`src/rtl/ttt_move_ctrl.sv`:
```
// Tic-tac-toe game-flow controller: debounces keypad codes into single press
// events, runs MAIN/PLAY/CHECK/OVER, and owns the 18-bit board seen by the display.
module ttt_move_ctrl #(
    parameter int unsigned DEB_CYCLES = 1000
) (
    input  logic        clk,
    input  logic        rst,
    input  logic [3:0]  key_data,
    output logic [17:0] board,
    output logic        is_main,
    output logic        turn_o,
    output logic        game_over,
    output logic [1:0]  winner,
    output logic [3:0]  move_cnt,
    output logic        illegal
);

    localparam logic [15:0] DEB_LAST = 16'(DEB_CYCLES - 1);

    localparam logic [1:0] S_MAIN  = 2'd0;
    localparam logic [1:0] S_PLAY  = 2'd1;
    localparam logic [1:0] S_CHECK = 2'd2;
    localparam logic [1:0] S_OVER  = 2'd3;

    localparam logic [3:0] K_STAR = 4'd10;
    localparam logic [3:0] K_HASH = 4'd12;

    localparam logic [1:0] MARK_X = 2'b01;
    localparam logic [1:0] MARK_O = 2'b10;

    logic [3:0]  key_clean;
    logic [3:0]  k_prev_q;
    logic [15:0] cnt_q, cnt_d;
    logic        pe;

    logic [1:0]  state_q, state_d;
    logic [17:0] board_q, board_d;
    logic        turn_q, turn_d;
    logic [1:0]  winner_q, winner_d;
    logic [3:0]  move_cnt_q, move_cnt_d;
    logic        illegal_q, illegal_d;

    logic [8:0]  x_cell, o_cell, occ, sel;
    logic        is_cell, cell_occ, x_line, o_line;

    // Codes 13..15 are never driven by the scanner; fold them onto "no key".
    assign key_clean = (key_data > 4'd12) ? 4'd0 : key_data;

    always_comb begin
        cnt_d = cnt_q;
        if (key_clean != k_prev_q)
            cnt_d = 16'd0;
        else if (cnt_q != 16'hFFFF)
            cnt_d = cnt_q + 16'd1;
    end

    // Saturating count crosses DEB_LAST once per stable code, so a held key fires once.
    assign pe = (cnt_q == DEB_LAST) && (k_prev_q != 4'd0);

    genvar gi;
    generate
        for (gi = 0; gi < 9; gi++) begin : g_cell
            assign x_cell[gi] = (board_q[2*gi +: 2] == MARK_X);
            assign o_cell[gi] = (board_q[2*gi +: 2] == MARK_O);
            assign occ[gi]    = (board_q[2*gi +: 2] != 2'b00);
            assign sel[gi]    = (k_prev_q == 4'(gi + 1));
        end
    endgenerate

    assign is_cell  = |sel;
    assign cell_occ = |(sel & occ);

    function automatic logic any_line(input logic [8:0] c);
        return (c[0] & c[1] & c[2]) | (c[3] & c[4] & c[5]) | (c[6] & c[7] & c[8]) |
               (c[0] & c[3] & c[6]) | (c[1] & c[4] & c[7]) | (c[2] & c[5] & c[8]) |
               (c[0] & c[4] & c[8]) | (c[2] & c[4] & c[6]);
    endfunction

    assign x_line = any_line(x_cell);
    assign o_line = any_line(o_cell);

    always_comb begin
        state_d    = state_q;
        board_d    = board_q;
        turn_d     = turn_q;
        winner_d   = winner_q;
        move_cnt_d = move_cnt_q;
        illegal_d  = 1'b0;
        case (state_q)
            S_MAIN: begin
                if (pe && k_prev_q == K_HASH) begin
                    state_d    = S_PLAY;
                    board_d    = '0;
                    turn_d     = 1'b0;
                    winner_d   = 2'b00;
                    move_cnt_d = 4'd0;
                end
            end
            S_PLAY: begin
                if (pe && is_cell) begin
                    if (cell_occ) begin
                        illegal_d = 1'b1;
                    end else begin
                        for (int i = 0; i < 9; i++) begin
                            if (sel[i])
                                board_d[2*i +: 2] = turn_q ? MARK_O : MARK_X;
                        end
                        move_cnt_d = move_cnt_q + 4'd1;
                        turn_d     = ~turn_q;
                        state_d    = S_CHECK;
                    end
                end else if (pe && k_prev_q == K_STAR) begin
                    state_d    = S_MAIN;
                    board_d    = '0;
                    turn_d     = 1'b0;
                    move_cnt_d = 4'd0;
                end
            end
            S_CHECK: begin
                // Only the player who just moved can have completed a line.
                if (x_line) begin
                    winner_d = MARK_X;
                    state_d  = S_OVER;
                end else if (o_line) begin
                    winner_d = MARK_O;
                    state_d  = S_OVER;
                end else if (move_cnt_q == 4'd9) begin
                    winner_d = 2'b11;
                    state_d  = S_OVER;
                end else begin
                    state_d = S_PLAY;
                end
            end
            default: begin
                if (pe && (k_prev_q == K_HASH || k_prev_q == K_STAR)) begin
                    state_d    = (k_prev_q == K_HASH) ? S_PLAY : S_MAIN;
                    board_d    = '0;
                    turn_d     = 1'b0;
                    winner_d   = 2'b00;
                    move_cnt_d = 4'd0;
                end
            end
        endcase
    end

    always_ff @(posedge clk or posedge rst) begin
        if (rst) begin
            k_prev_q   <= 4'd0;
            cnt_q      <= 16'd0;
            state_q    <= S_MAIN;
            board_q    <= '0;
            turn_q     <= 1'b0;
            winner_q   <= 2'b00;
            move_cnt_q <= 4'd0;
            illegal_q  <= 1'b0;
        end else begin
            k_prev_q   <= key_clean;
            cnt_q      <= cnt_d;
            state_q    <= state_d;
            board_q    <= board_d;
            turn_q     <= turn_d;
            winner_q   <= winner_d;
            move_cnt_q <= move_cnt_d;
            illegal_q  <= illegal_d;
        end
    end

    assign board     = board_q;
    assign is_main   = (state_q == S_MAIN);
    assign game_over = (state_q == S_OVER);
    assign turn_o    = turn_q;
    assign winner    = winner_q;
    assign move_cnt  = move_cnt_q;
    assign illegal   = illegal_q;

endmodule
```
`config.mk`:
```
export PLATFORM = ihp-sg13g2
export DESIGN_NAME = ttt_move_ctrl
export DESIGN_NICKNAME = d
export VERILOG_FILES = /design/src/rtl/ttt_move_ctrl.sv
export SDC_FILE = /design/constraint.sdc
export NUM_CORES = 1
export LEC_CHECK = 0
export ABC_AREA = 1
export BUFFER_PORTS_ARGS = -buffer_cell sg13g2_buf_2
export CAP_MARGIN = 20
export CORE_ASPECT_RATIO = 0.9
export CORE_MARGIN = 20
export CORE_UTILIZATION = 59
export DETAILED_ROUTE_END_ITERATION = 16
export PLACE_DENSITY_LB_ADDON = 0.15
export SLEW_MARGIN = 20
export SYNTH_ARGS = -nofsm -noshare
export SYNTH_HDL_FRONTEND = slang
export SYNTH_SLANG_ARGS = --single-unit
```
`constraint.sdc`:
```
create_clock -name clk -period 2 [get_ports clk]
set_input_delay 0 -clock clk [delete_from_list [all_inputs] [get_ports clk]]
set_output_delay 0 -clock clk [all_outputs]
set_load 0.01 [all_outputs]
```
==> results.tsv, run 1 <==
metric	value	unit
CP endpoint kind	flip-flop	
total placed cells including tap cells	458	
Final Cycle Share	91.8	%
Worst path slowest cell	dfrbpq_1	
Required @ worst endpoint	2.10	ns
Max H-tree Level	3	
worst slew pin tran	0.368	ns
# IOs	34	
Vias	2846	
Max-slew headroom	85.3	%
Syn Area/Cell	13.1	sq um
Overflow after GRT	0	
Starting Density	62.0	%
Synth Register Bits	48	
Tot GR Track Use	7.52	%
final setup TNS	0	ns
Critical Path, Cell by Cell	nand2_2, nor2b_2, nand3_1, nor2_2, nand4_1, nor2_2, nand2_2, nor2b_2, nand2_2, buf_1, a21oi_2	
internal power	0.00149	W
Port Buffer Count	33	
DR WL/cell	21.1	microns
skew final	0.00629	ns
Layout Area Growth over Synthesis	10.8	%
synth warn	1	
die width	141	microns
Sw Ratio	14.3	%
Netlist cell types	24	
Power Dens Cells	290	nW/um^2
Synth area leader	dfrbpq_1	
Clk Latency, worst-skew pair	0.23	ns
Startpoint Class	flip-flop	
Top Family by Delay on Critical Path	simple AND/OR/NAND/NOR gates	
post-route minimum period	1.84	ns
Remaining DRCs	0	
ranking of synthesized cells by area	dfrbpq_1 43%, nand2_1 15%, nor2_1 5.6%	
CP bufs+invs	1	
Num CTS Buffers	9	
router iterations before antenna repair	4	
Via density	6.03	
initial antenna violation count	0	
Core Region	8720	sq um
WS Path Type	flip-flop to flip-flop	
Metal4 routed WL	335	microns
Final ANT Viol Nets	0	
fin nets	480	
Mapped Area	5410	sq um
synthesized instance count	413	
Setup violations, final	0	
Worst EP arrival	1.94	ns
max-fanout violation count	0	
status	complete, no violations	
Routed WL	9.97	mm
Lkg Pwr	194	nW
unrepaired setup endpoints after global routing	false	
combinational power share	3.8	%
HPWL after DPL	7.90	mm
max-cap violations	0	
global-route wire length before repair	16.2	mm
clock share of power	21.0	%
CP max FO	7	
NetSw	0.000248	W
most used cell, CP	nand2_2	
Die H	131	microns
vias in the first global route	2856	
Metal3 WL post-DR	4.85	mm
Final Non-Filler Cells	472	
DRT Metal2 WL	4.79	mm
Max Freq	0.544	GHz
Synth Net Count	419	
Tapcells	0	
Sink Count	48	
1st-iter DRT viols	168	
Worst-path clk slew	0.04	ns
Root Driver	buf_4	
routability congestion estimate	0.507	
share of layout cells above drive strength 1	13.8	%
worst hold path type	input port to asynchronous set/reset pin	
Sequential Power Share	75.1	%
Synth top area share	43.5	%
Max Buffers Root-to-Sink	2	
Final Hold Vio Count	0	
n_diodes	0	
sequential area share after synthesis	43.5	%
CP max stage delay	0.22	ns
CTS tree	built	
largest net degree at the start of global routing	9	
Slew Limit Fails	0	
peak supply drop	3660	uV
num rows	23	
die area	18400	sq um
## worst reg2reg max path, delay by kind of cell (launching register included)
kind            cells  stage delay, ns
compound gates      1            0.08
buf+inv             1            0.19
flops               1            0.22
simple gates        9            1.22
## cells in the mapped netlist
cell type,instances
xnor2_1,10
nand3_1,33
nand3b_1,1
nand4_1,26
nand2_2,4
nand2_1,114
buf_2,4
nand2b_1,12
nor2b_1,11
nor2_2,3
a21oi_1,8
inv_1,50
xor2_1,4
nor2_1,42
dfrbpq_1,48
buf_1,4
nor2b_2,2
nor3_1,9
a21o_1,1
or2_1,1
a21oi_2,10
o21ai_1,14
and2_1,1
buf_8,1
## stage by stage
stage | worst slack [ns] | hold WS (ns) | util, % | area [sq um] | power [W]
finish | 0.163 | 0.0219 | 68.7 | 5990 | 0.00174
global route | 0.00130 | 0.00432 | 68.7 | 5990 | 0.00179
CTS | 0.191 | 0.00733 | 68.7 | 5990 | 0.00175
detailed placement | 0.208 | 0.196 | 66.3 | 5780 | 0.00138
global placement | 0.302 | 0.184 | 66.3 | 5780 | 0.00138
floorplan | 0.591 | 0.0966 | - | 5410 | 0.00136
## kinds of logic after synthesis
family          share of synthesized area (%)
flops                                    43.5
buf+inv                                  6.67
simple gates                             39.5
xor+xnor                                 3.76
compound gates                           6.61
## what timing repair did
action / 4_1_cts / 5_1_grt
endpoints found under the hold margin: 4 / 0
hold buffers: 5 / 0
setup buffers: 0 / 0
resized for setup: 0 / 0
## power by group through the flow
stage	registers [W]	logic [W]	clock network [W]
final	0.00130	0.0000664	0.000365
after CTS	0.00130	0.0000662	0.000379
after global placement	0.00132	0.0000575	0
after floorplan	0.00132	0.0000410	0
after detailed placement	0.00132	0.0000599	0
after global routing	0.00130	0.0000741	0.000411
## path summary, 6_finish.rpt
check                          start        end  slack, ns  depth (start not counted)
setup reg to reg            cnt_q[0]   cnt_q[0]       0.16                         11
hold / removal                   rst   cnt_q[3]       0.02                          2
min in group clk           winner[1]  winner[1]       0.29                          2
setup / recovery            cnt_q[0]   cnt_q[0]       0.16                         11
hold reg to reg            winner[1]  winner[1]       0.29                          2
max in group asynchronous        rst  board[16]       1.36                          5
## sequential cells by signal, summed over array words and instances, names as in the netlist
name / flops
board: 18
cnt_q: 16
illegal: 1
k_prev_q: 4
move_cnt: 4
state_q: 2
turn_o: 1
winner: 2
## layout make-up
cell class,count,area (sq um)
flip-flops and latches,48,2350
clock buffers,9,131
inverters,50,272
fillers,464,2730
multi-input cells,306,2700
repair buffers,59,541
## cell usage in the layout, fill, tap and decap left out
cell           netlist  layout
nand2_1            114     114
inv_1               50      50
dfrbpq_1            48      48
nor2_1              42      42
buf_2                4      37
nand3_1             33      33
nand4_1             26      26
buf_1                4      17
o21ai_1             14      14
nand2b_1            12      12
nor2b_1             11      11
xnor2_1             10      10
a21oi_2             10      10
nor3_1               9       9
buf_4                0       9
a21oi_1              8       8
dlygate4sd3_1        0       5
nand2_2              4       4
xor2_1               4       4
nor2_2               3       3
nor2b_2              2       2
or2_1                1       1
and2_1               1       1
a21o_1               1       1
nand3b_1             1       1
## layer usage
layer   GRT usage (%)  share of wire, %
Metal2           17.2                48
Metal3           13.3                49
Metal4              0               3.4
Metal5              0                 0
No activity file was read; power rests on OpenSTA's default activity.
==> inputs of run 2 (changes only) <==
Settings changed: CORE_UTILIZATION 59 to 45, SLEW_MARGIN 20 to unset.
==> run 2 against run 1 <==
  * Total power grew 0.29%
  * First-iteration DRC count shrank 13%
  * Hold slack gained 0.019 ns
  * Register-to-register slack gained 0.04 ns
  * Flip-flop and latch count is the same
  * Global-route usage shrank 1.1 points
  * Largest power group unchanged
==> results.tsv, run 2 (synthesis gave the netlist of run 1 again) <==
metric	value	unit	change
Worst path slowest cell	dfrbpq_1		unchanged
worst hold path type	input port to asynchronous set/reset pin		unchanged
CP max FO	8		was 7
reg2reg path depth	12		was 11
Final Hold Vio Count	0		unchanged
# IOs	34		unchanged
most used cell, CP	nand2_2		unchanged
Clk Latency, worst-skew pair	0.24	ns	was 0.23 ns
router iterations before antenna repair	4		unchanged
max reg flops	18		unchanged
Power Dens Cells	290	nW/um^2	about the same
initial antenna violation count	0		unchanged
n_diodes	0		unchanged
worst slew pin tran	0.343	ns	was 0.368 ns
post-route minimum period	1.79	ns	was 1.84 ns
unrepaired setup endpoints after global routing	false		unchanged
num rows	26		was 23
CTS tree	built		unchanged
Final Cycle Share	89.6	%	was 91.8%
Final ANT Viol Nets	0		unchanged
WS Path Type	flip-flop to flip-flop		unchanged
commonest non-fill, non-tap cell in the layout	nand2_1		unchanged
Max Buffers Root-to-Sink	2		unchanged
capture point of the worst path	cnt_q[2]		was cnt_q[0]
Sequential Power Share	74.9	%	was 75.1%
clock share of power	21.4	%	was 21.0%
Overflow after GRT	0		unchanged
Remaining DRCs	0		unchanged
Max-slew headroom	86.3	%	was 85.3%
worst r2r dst	cnt_q[2]		was cnt_q[0]
Critical Path, Cell by Cell	nand2_2, nor2b_2, nand3_1, nor2_2, nand4_1, buf_2, nor2_2, nand2_2, nor2b_2, nand2_2, buf_1, a21oi_2		was nand2_2, nor2b_2, nand3_1, nor2_2, nand4_1, nor2_2, nand2_2, nor2b_2, nand2_2, buf_1, a21oi_2
1st-iter DRT viols	146		was 168
Max H-tree Level	3		unchanged
Top Family by Delay on Critical Path	simple AND/OR/NAND/NOR gates		unchanged
Tapcells	0		unchanged
Max Freq	0.558	GHz	was 0.544 GHz
HPWL after DPL	8.13	mm	was 7.90 mm
CP max stage delay	0.23	ns	was 0.22 ns
final hold slack	0.0408	ns	was 0.0219 ns
Setup violations, final	0		unchanged
Root Driver	buf_4		unchanged
Via density	5.87		was 6.03
routability congestion estimate	0.494		was 0.507
Tot GR Track Use	6.44	%	was 7.52%
CP endpoint kind	flip-flop		unchanged
Layout Area Growth over Synthesis	11.1	%	was 10.8%
Worst-path clk slew	0.04	ns	about the same
internal power	0.00149	W	about the same
Sink Count	48		unchanged
NetSw	0.000254	W	was 0.000248 W
skew final	0.00778	ns	was 0.00629 ns
Startpoint Class	flip-flop		unchanged
Slew Limit Fails	0		unchanged
Routed WL	10.3	mm	was 9.97 mm
vias in the first global route	2829		was 2856
RR Startpoint	cnt_q[0]		unchanged
share of layout cells above drive strength 1	13.2	%	was 13.8%
Lkg Pwr	353	nW	was 194 nW
DRT Metal2 WL	5.07	mm	was 4.79 mm
Num CTS Buffers	9		unchanged
status	complete, no violations		unchanged
Worst EP arrival	1.90	ns	was 1.94 ns
CP bufs+invs	2		was 1
max-cap violations	0		unchanged
fin nets	484		was 480
peak supply drop	2710	uV	was 3660 uV
die area	22400	sq um	was 18400 sq um
most frequent cells in the layout	114 x nand2_1, 50 x inv_1, 48 x dfrbpq_1		unchanged
combinational power share	3.7	%	was 3.8%
Metal3 WL post-DR	4.96	mm	was 4.85 mm
Required @ worst endpoint	2.11	ns	was 2.10 ns
die width	156	microns	was 141 microns
DR WL/cell	21.6	microns	was 21.1 microns
Starting Density	47.8	%	was 62.0%
Worst path depth	12		was 11
Vias	2792		was 2846
Sw Ratio	14.6	%	was 14.3%
max-fanout violation count	0		unchanged
Register-to-Register Setup Slack	0.21	ns	was 0.16 ns
worst setup path startpoint	cnt_q[0]		unchanged
CTS resizes	0		unchanged
Metal4 routed WL	253	microns	was 335 microns
final setup TNS	0	ns	unchanged
global-route wire length before repair	16.7	mm	was 16.2 mm
Port Buffer Count	33		unchanged
Core Region	11300	sq um	was 8720 sq um
largest net degree at the start of global routing	9		unchanged
Die H	144	microns	was 131 microns
run 2: changes by cell type in the layout (fill, tap and decap cells not counted), sizes merged:
cell         change
buf              +5
dlygate4sd3      -1
run 2: final cells by class:
type,count,area [sq um]
Inverter,50,272
Sequential cell,48,2350
Clock buffer,9,131
Timing Repair Buffer,63,557
Fill cell,673,5310
Multi-Input combinational cell,306,2700
run 2: repair_timing:
item	CTS	global route
setup buffers	0	2
hold buffers	4	0
hold endpoints to repair	4	0
setup endpoints to repair	0	8
run 2: worst register-to-register path, stage delays in order, from the launching register on:
cell	delay (ns)
dfrbpq_1	0.23
nand2_2	0.08
nor2b_2	0.13
nand3_1	0.15
nor2_2	0.16
nand4_1	0.13
buf_2	0.12
nor2_2	0.08
nand2_2	0.07
nor2b_2	0.10
nand2_2	0.11
buf_1	0.23
a21oi_2	0.09
run 2: routing by layer:
metal / GRT usage (%) / part of all wire, %
Metal5: 0 / 0
Metal4: 0.120 / 2.5
Metal3: 11.3 / 48
Metal2: 14.6 / 49
run 2: metrics by stage:
| stage | setup WS (ns) | instance area [sq um] | power, W | instances | utilization [%] |
|---|---|---|---|---|---|
| floorplan | 0.591 | 5410 | 0.00136 | 413 | - |
| global placement | 0.241 | 5800 | 0.00138 | 461 | 51.2 |
| detailed placement | 0.172 | 5800 | 0.00138 | 461 | 51.2 |
| CTS | 0.153 | 5990 | 0.00175 | 474 | 52.9 |
| global route | 0.0180 | 6010 | 0.00179 | 476 | 53.1 |
| finish | 0.208 | 6010 | 0.00174 | 476 | 53.1 |
run 2: power groups by stage:
stage | registers [W] | clock network (W) | logic (W)
global placement | 0.00132 | 0 | 0.0000587
floorplan | 0.00132 | 0 | 0.0000410
finish | 0.00130 | 0.000373 | 0.0000644
global route | 0.00130 | 0.000410 | 0.0000724
detailed placement | 0.00132 | 0 | 0.0000598
CTS | 0.00130 | 0.000382 | 0.0000647
run 2: worst min-delay path by stage:
stage / from / endpoint / slack, ns / cells after the start
6_report: rst / k_prev_q[1] / 0.04 / 2
5_1_grt: rst / k_prev_q[1] / 0.04 / 2
4_1_cts: key_data[0] / k_prev_q[3] / 0.03 / 4
3_5_place_dp: key_data[2] / k_prev_q[0] / 0.19 / 2
3_3_place_gp: key_data[0] / k_prev_q[0] / 0.18 / 3
2_1_floorplan: key_data[2] / k_prev_q[0] / 0.1 / 1
==> inputs of run 3 (changes only) <==
Settings changed: PLACE_DENSITY set to 0.74, PLACE_DENSITY_LB_ADDON 0.15 to unset.
==> run 3 against run 2 <==
  * Die area unchanged
  * Total power decreased by 0.37%
  * Setup slack improved by 0.0084 ns
  * Core utilization decreased by 0.14 points
  * Critical path depth decreased by 1
  * Global-route usage decreased by 0.14 points
  * Final cell count decreased by 0.63%
  * Non-clock buffer count decreased by 3
  * Clock skew about the same
  * Register-to-register slack about the same
  * Clock power decreased by 2%
  * Maximum frequency increased by 0.47%
  * Critical path type unchanged
  * Critical endpoint is now cnt_q[7]
  * Highest routed layer is now Metal5
==> results.tsv, run 3 (synthesis gave the netlist of run 1 again) <==
metric	value	unit	change
Required @ worst endpoint	2.10	ns	was 2.11 ns
worst hold path type	input port to asynchronous set/reset pin		unchanged
Layout Area Growth over Synthesis	10.8	%	was 11.1%
largest net degree at the start of global routing	9		unchanged
Via density	5.89		was 5.87
global-route wire length before repair	16.3	mm	was 16.7 mm
internal power	0.00149	W	about the same
max reg flops	18		unchanged
Worst-path clk slew	0.05	ns	was 0.04 ns
Routed WL	10.1	mm	was 10.3 mm
Sink Count	48		unchanged
CP bufs+invs	1		was 2
CP max stage delay	0.22	ns	was 0.23 ns
Tapcells	0		unchanged
vias in the first global route	2784		was 2829
Port Buffer Count	33		unchanged
reg2reg path depth	11		was 12
post-route minimum period	1.78	ns	was 1.79 ns
Sequential Power Share	75.2	%	was 74.9%
Final Hold Vio Count	0		unchanged
WS Path Type	flip-flop to flip-flop		unchanged
HPWL after DPL	8.16	mm	was 8.13 mm
worst slew pin tran	0.305	ns	was 0.343 ns
1st-iter DRT viols	202		was 146
Tot GR Track Use	6.30	%	was 6.44%
routability congestion estimate	0.491		was 0.494
n_diodes	0		unchanged
# IOs	34		unchanged
clock share of power	21.1	%	was 21.4%
max-cap violations	0		unchanged
max-fanout violation count	0		unchanged
worst r2r dst	cnt_q[7]		was cnt_q[2]
most used cell, CP	nand2_2		unchanged
Worst path slowest cell	dfrbpq_1		unchanged
Register-to-Register Setup Slack	0.22	ns	was 0.21 ns
Root Driver	buf_4		unchanged
Power Dens Cells	289	nW/um^2	was 290 nW/um^2
fin nets	481		was 484
Vias	2787		was 2792
skew final	0.00742	ns	was 0.00778 ns
Worst EP arrival	1.88	ns	was 1.90 ns
unrepaired setup endpoints after global routing	false		unchanged
Max Freq	0.561	GHz	was 0.558 GHz
Die H	144	microns	unchanged
Max H-tree Level	3		unchanged
Clk Latency, worst-skew pair	0.23	ns	was 0.24 ns
die area	22400	sq um	unchanged
Final Non-Filler Cells	473		was 476
Startpoint Class	flip-flop		unchanged
Critical Path, Cell by Cell	nand2_2, nor2b_2, nand3_1, nor2_2, nand4_1, nor2_2, nand2_2, nor2b_2, nand2_2, buf_1, a21oi_2		was nand2_2, nor2b_2, nand3_1, nor2_2, nand4_1, buf_2, nor2_2, nand2_2, nor2b_2, nand2_2, buf_1, a21oi_2
CP max FO	8		unchanged
combinational power share	3.7	%	about the same
CTS resizes	0		unchanged
Setup violations, final	0		unchanged
commonest non-fill, non-tap cell in the layout	nand2_1		unchanged
Remaining DRCs	0		unchanged
Final ANT Viol Nets	0		unchanged
num rows	26		unchanged
status	complete, no violations		unchanged
Num CTS Buffers	9		unchanged
DR WL/cell	21.3	microns	was 21.6 microns
CP endpoint kind	flip-flop		unchanged
Overflow after GRT	0		unchanged
post-CTS setup buffer count	0		unchanged
Starting Density	47.8	%	unchanged
# fillers	689		was 673
Final Cycle Share	89.2	%	was 89.6%
CTS tree	built		unchanged
Lkg Pwr	350	nW	was 353 nW
Core Region	11300	sq um	unchanged
Max-slew headroom	87.8	%	was 86.3%
Sw Ratio	14.2	%	was 14.6%
Slew Limit Fails	0		unchanged
router iterations before antenna repair	4		unchanged
CTS Hold Buffers Added	5		was 4
die width	156	microns	unchanged
share of layout cells above drive strength 1	12.9	%	was 13.2%
peak supply drop	3360	uV	was 2710 uV
Max Buffers Root-to-Sink	2		unchanged
NetSw	0.000247	W	was 0.000254 W
RR Startpoint	cnt_q[0]		unchanged
initial antenna violation count	0		unchanged
Top Family by Delay on Critical Path	simple AND/OR/NAND/NOR gates		unchanged
most frequent cells in the layout	114 x nand2_1, 50 x inv_1, 48 x dfrbpq_1		unchanged
total placed cells including tap cells	459		was 461
final setup TNS	0	ns	unchanged
## run 3: cell types whose count changed in the layout (fill, tap and decap cells not counted), sizes merged
| cell | change |
|---|---|
| dlygate4sd3 | +1 |
| buf | -4 |
## run 3: worst max-delay path by stage
stage / start / to / slack, ns / cells past startpoint
2_1_floorplan: cnt_q[0] / cnt_q[0] / 0.59 / 11
3_3_place_gp: cnt_q[0] / cnt_q[6] / 0.33 / 11
3_5_place_dp: cnt_q[0] / cnt_q[10] / 0.24 / 11
4_1_cts: cnt_q[0] / cnt_q[7] / 0.23 / 11
5_1_grt: cnt_q[0] / cnt_q[8] / 0.01 / 11
6_report: cnt_q[0] / cnt_q[7] / 0.22 / 11
## run 3: metal layers
metal   wire length, microns  track usage [%]  vias to the layer above
Metal4                   294                0                       10
Metal5                    78                0                        -
Metal2                  5010             14.6                     1213
Metal3                  4700             10.9                       79
Metal1                     -                -                     1485
## run 3: cell type report
cell class | instances | area (sq um) | area share (%)
clock buffer | 9 | 131 | 2.18
inverter | 50 | 272 | 4.54
multi-input combinational | 306 | 2700 | 45.0
sequential | 48 | 2350 | 39.2
timing repair buffer | 60 | 541 | 9.02
## run 3: worst register-to-register path: stages (launching register included)
cell and delay (ns):
dfrbpq_1 0.22, nand2_2 0.08, nor2b_2 0.12, nand3_1 0.15, nor2_2 0.15, nand4_1 0.20, nor2_2 0.13, nand2_2 0.07
nor2b_2 0.10, nand2_2 0.18, buf_1 0.17, a21oi_2 0.07
## run 3: through the flow
stage                     total power, W  setup slack [ns]  area, sq um  hold slack, ns  util [%]
after global routing             0.00179           0.00965         5990           0.141      52.9
after CTS                        0.00175             0.225         5990           0.135      52.9
final                            0.00173             0.217         5990           0.126      52.9
after detailed placement         0.00138             0.236         5780           0.190      51.1
after global placement           0.00138             0.330         5780           0.186      51.1
after floorplan                  0.00136             0.591         5410          0.0966         -
## run 3: power groups by stage
stage                     registers (W)   logic, W  clock network (W)
final                           0.00130  0.0000648           0.000365
after global routing            0.00130  0.0000733           0.000409
after CTS                       0.00130  0.0000656           0.000379
after detailed placement        0.00132  0.0000592                  0
after global placement          0.00132  0.0000580                  0
after floorplan                 0.00132  0.0000410                  0
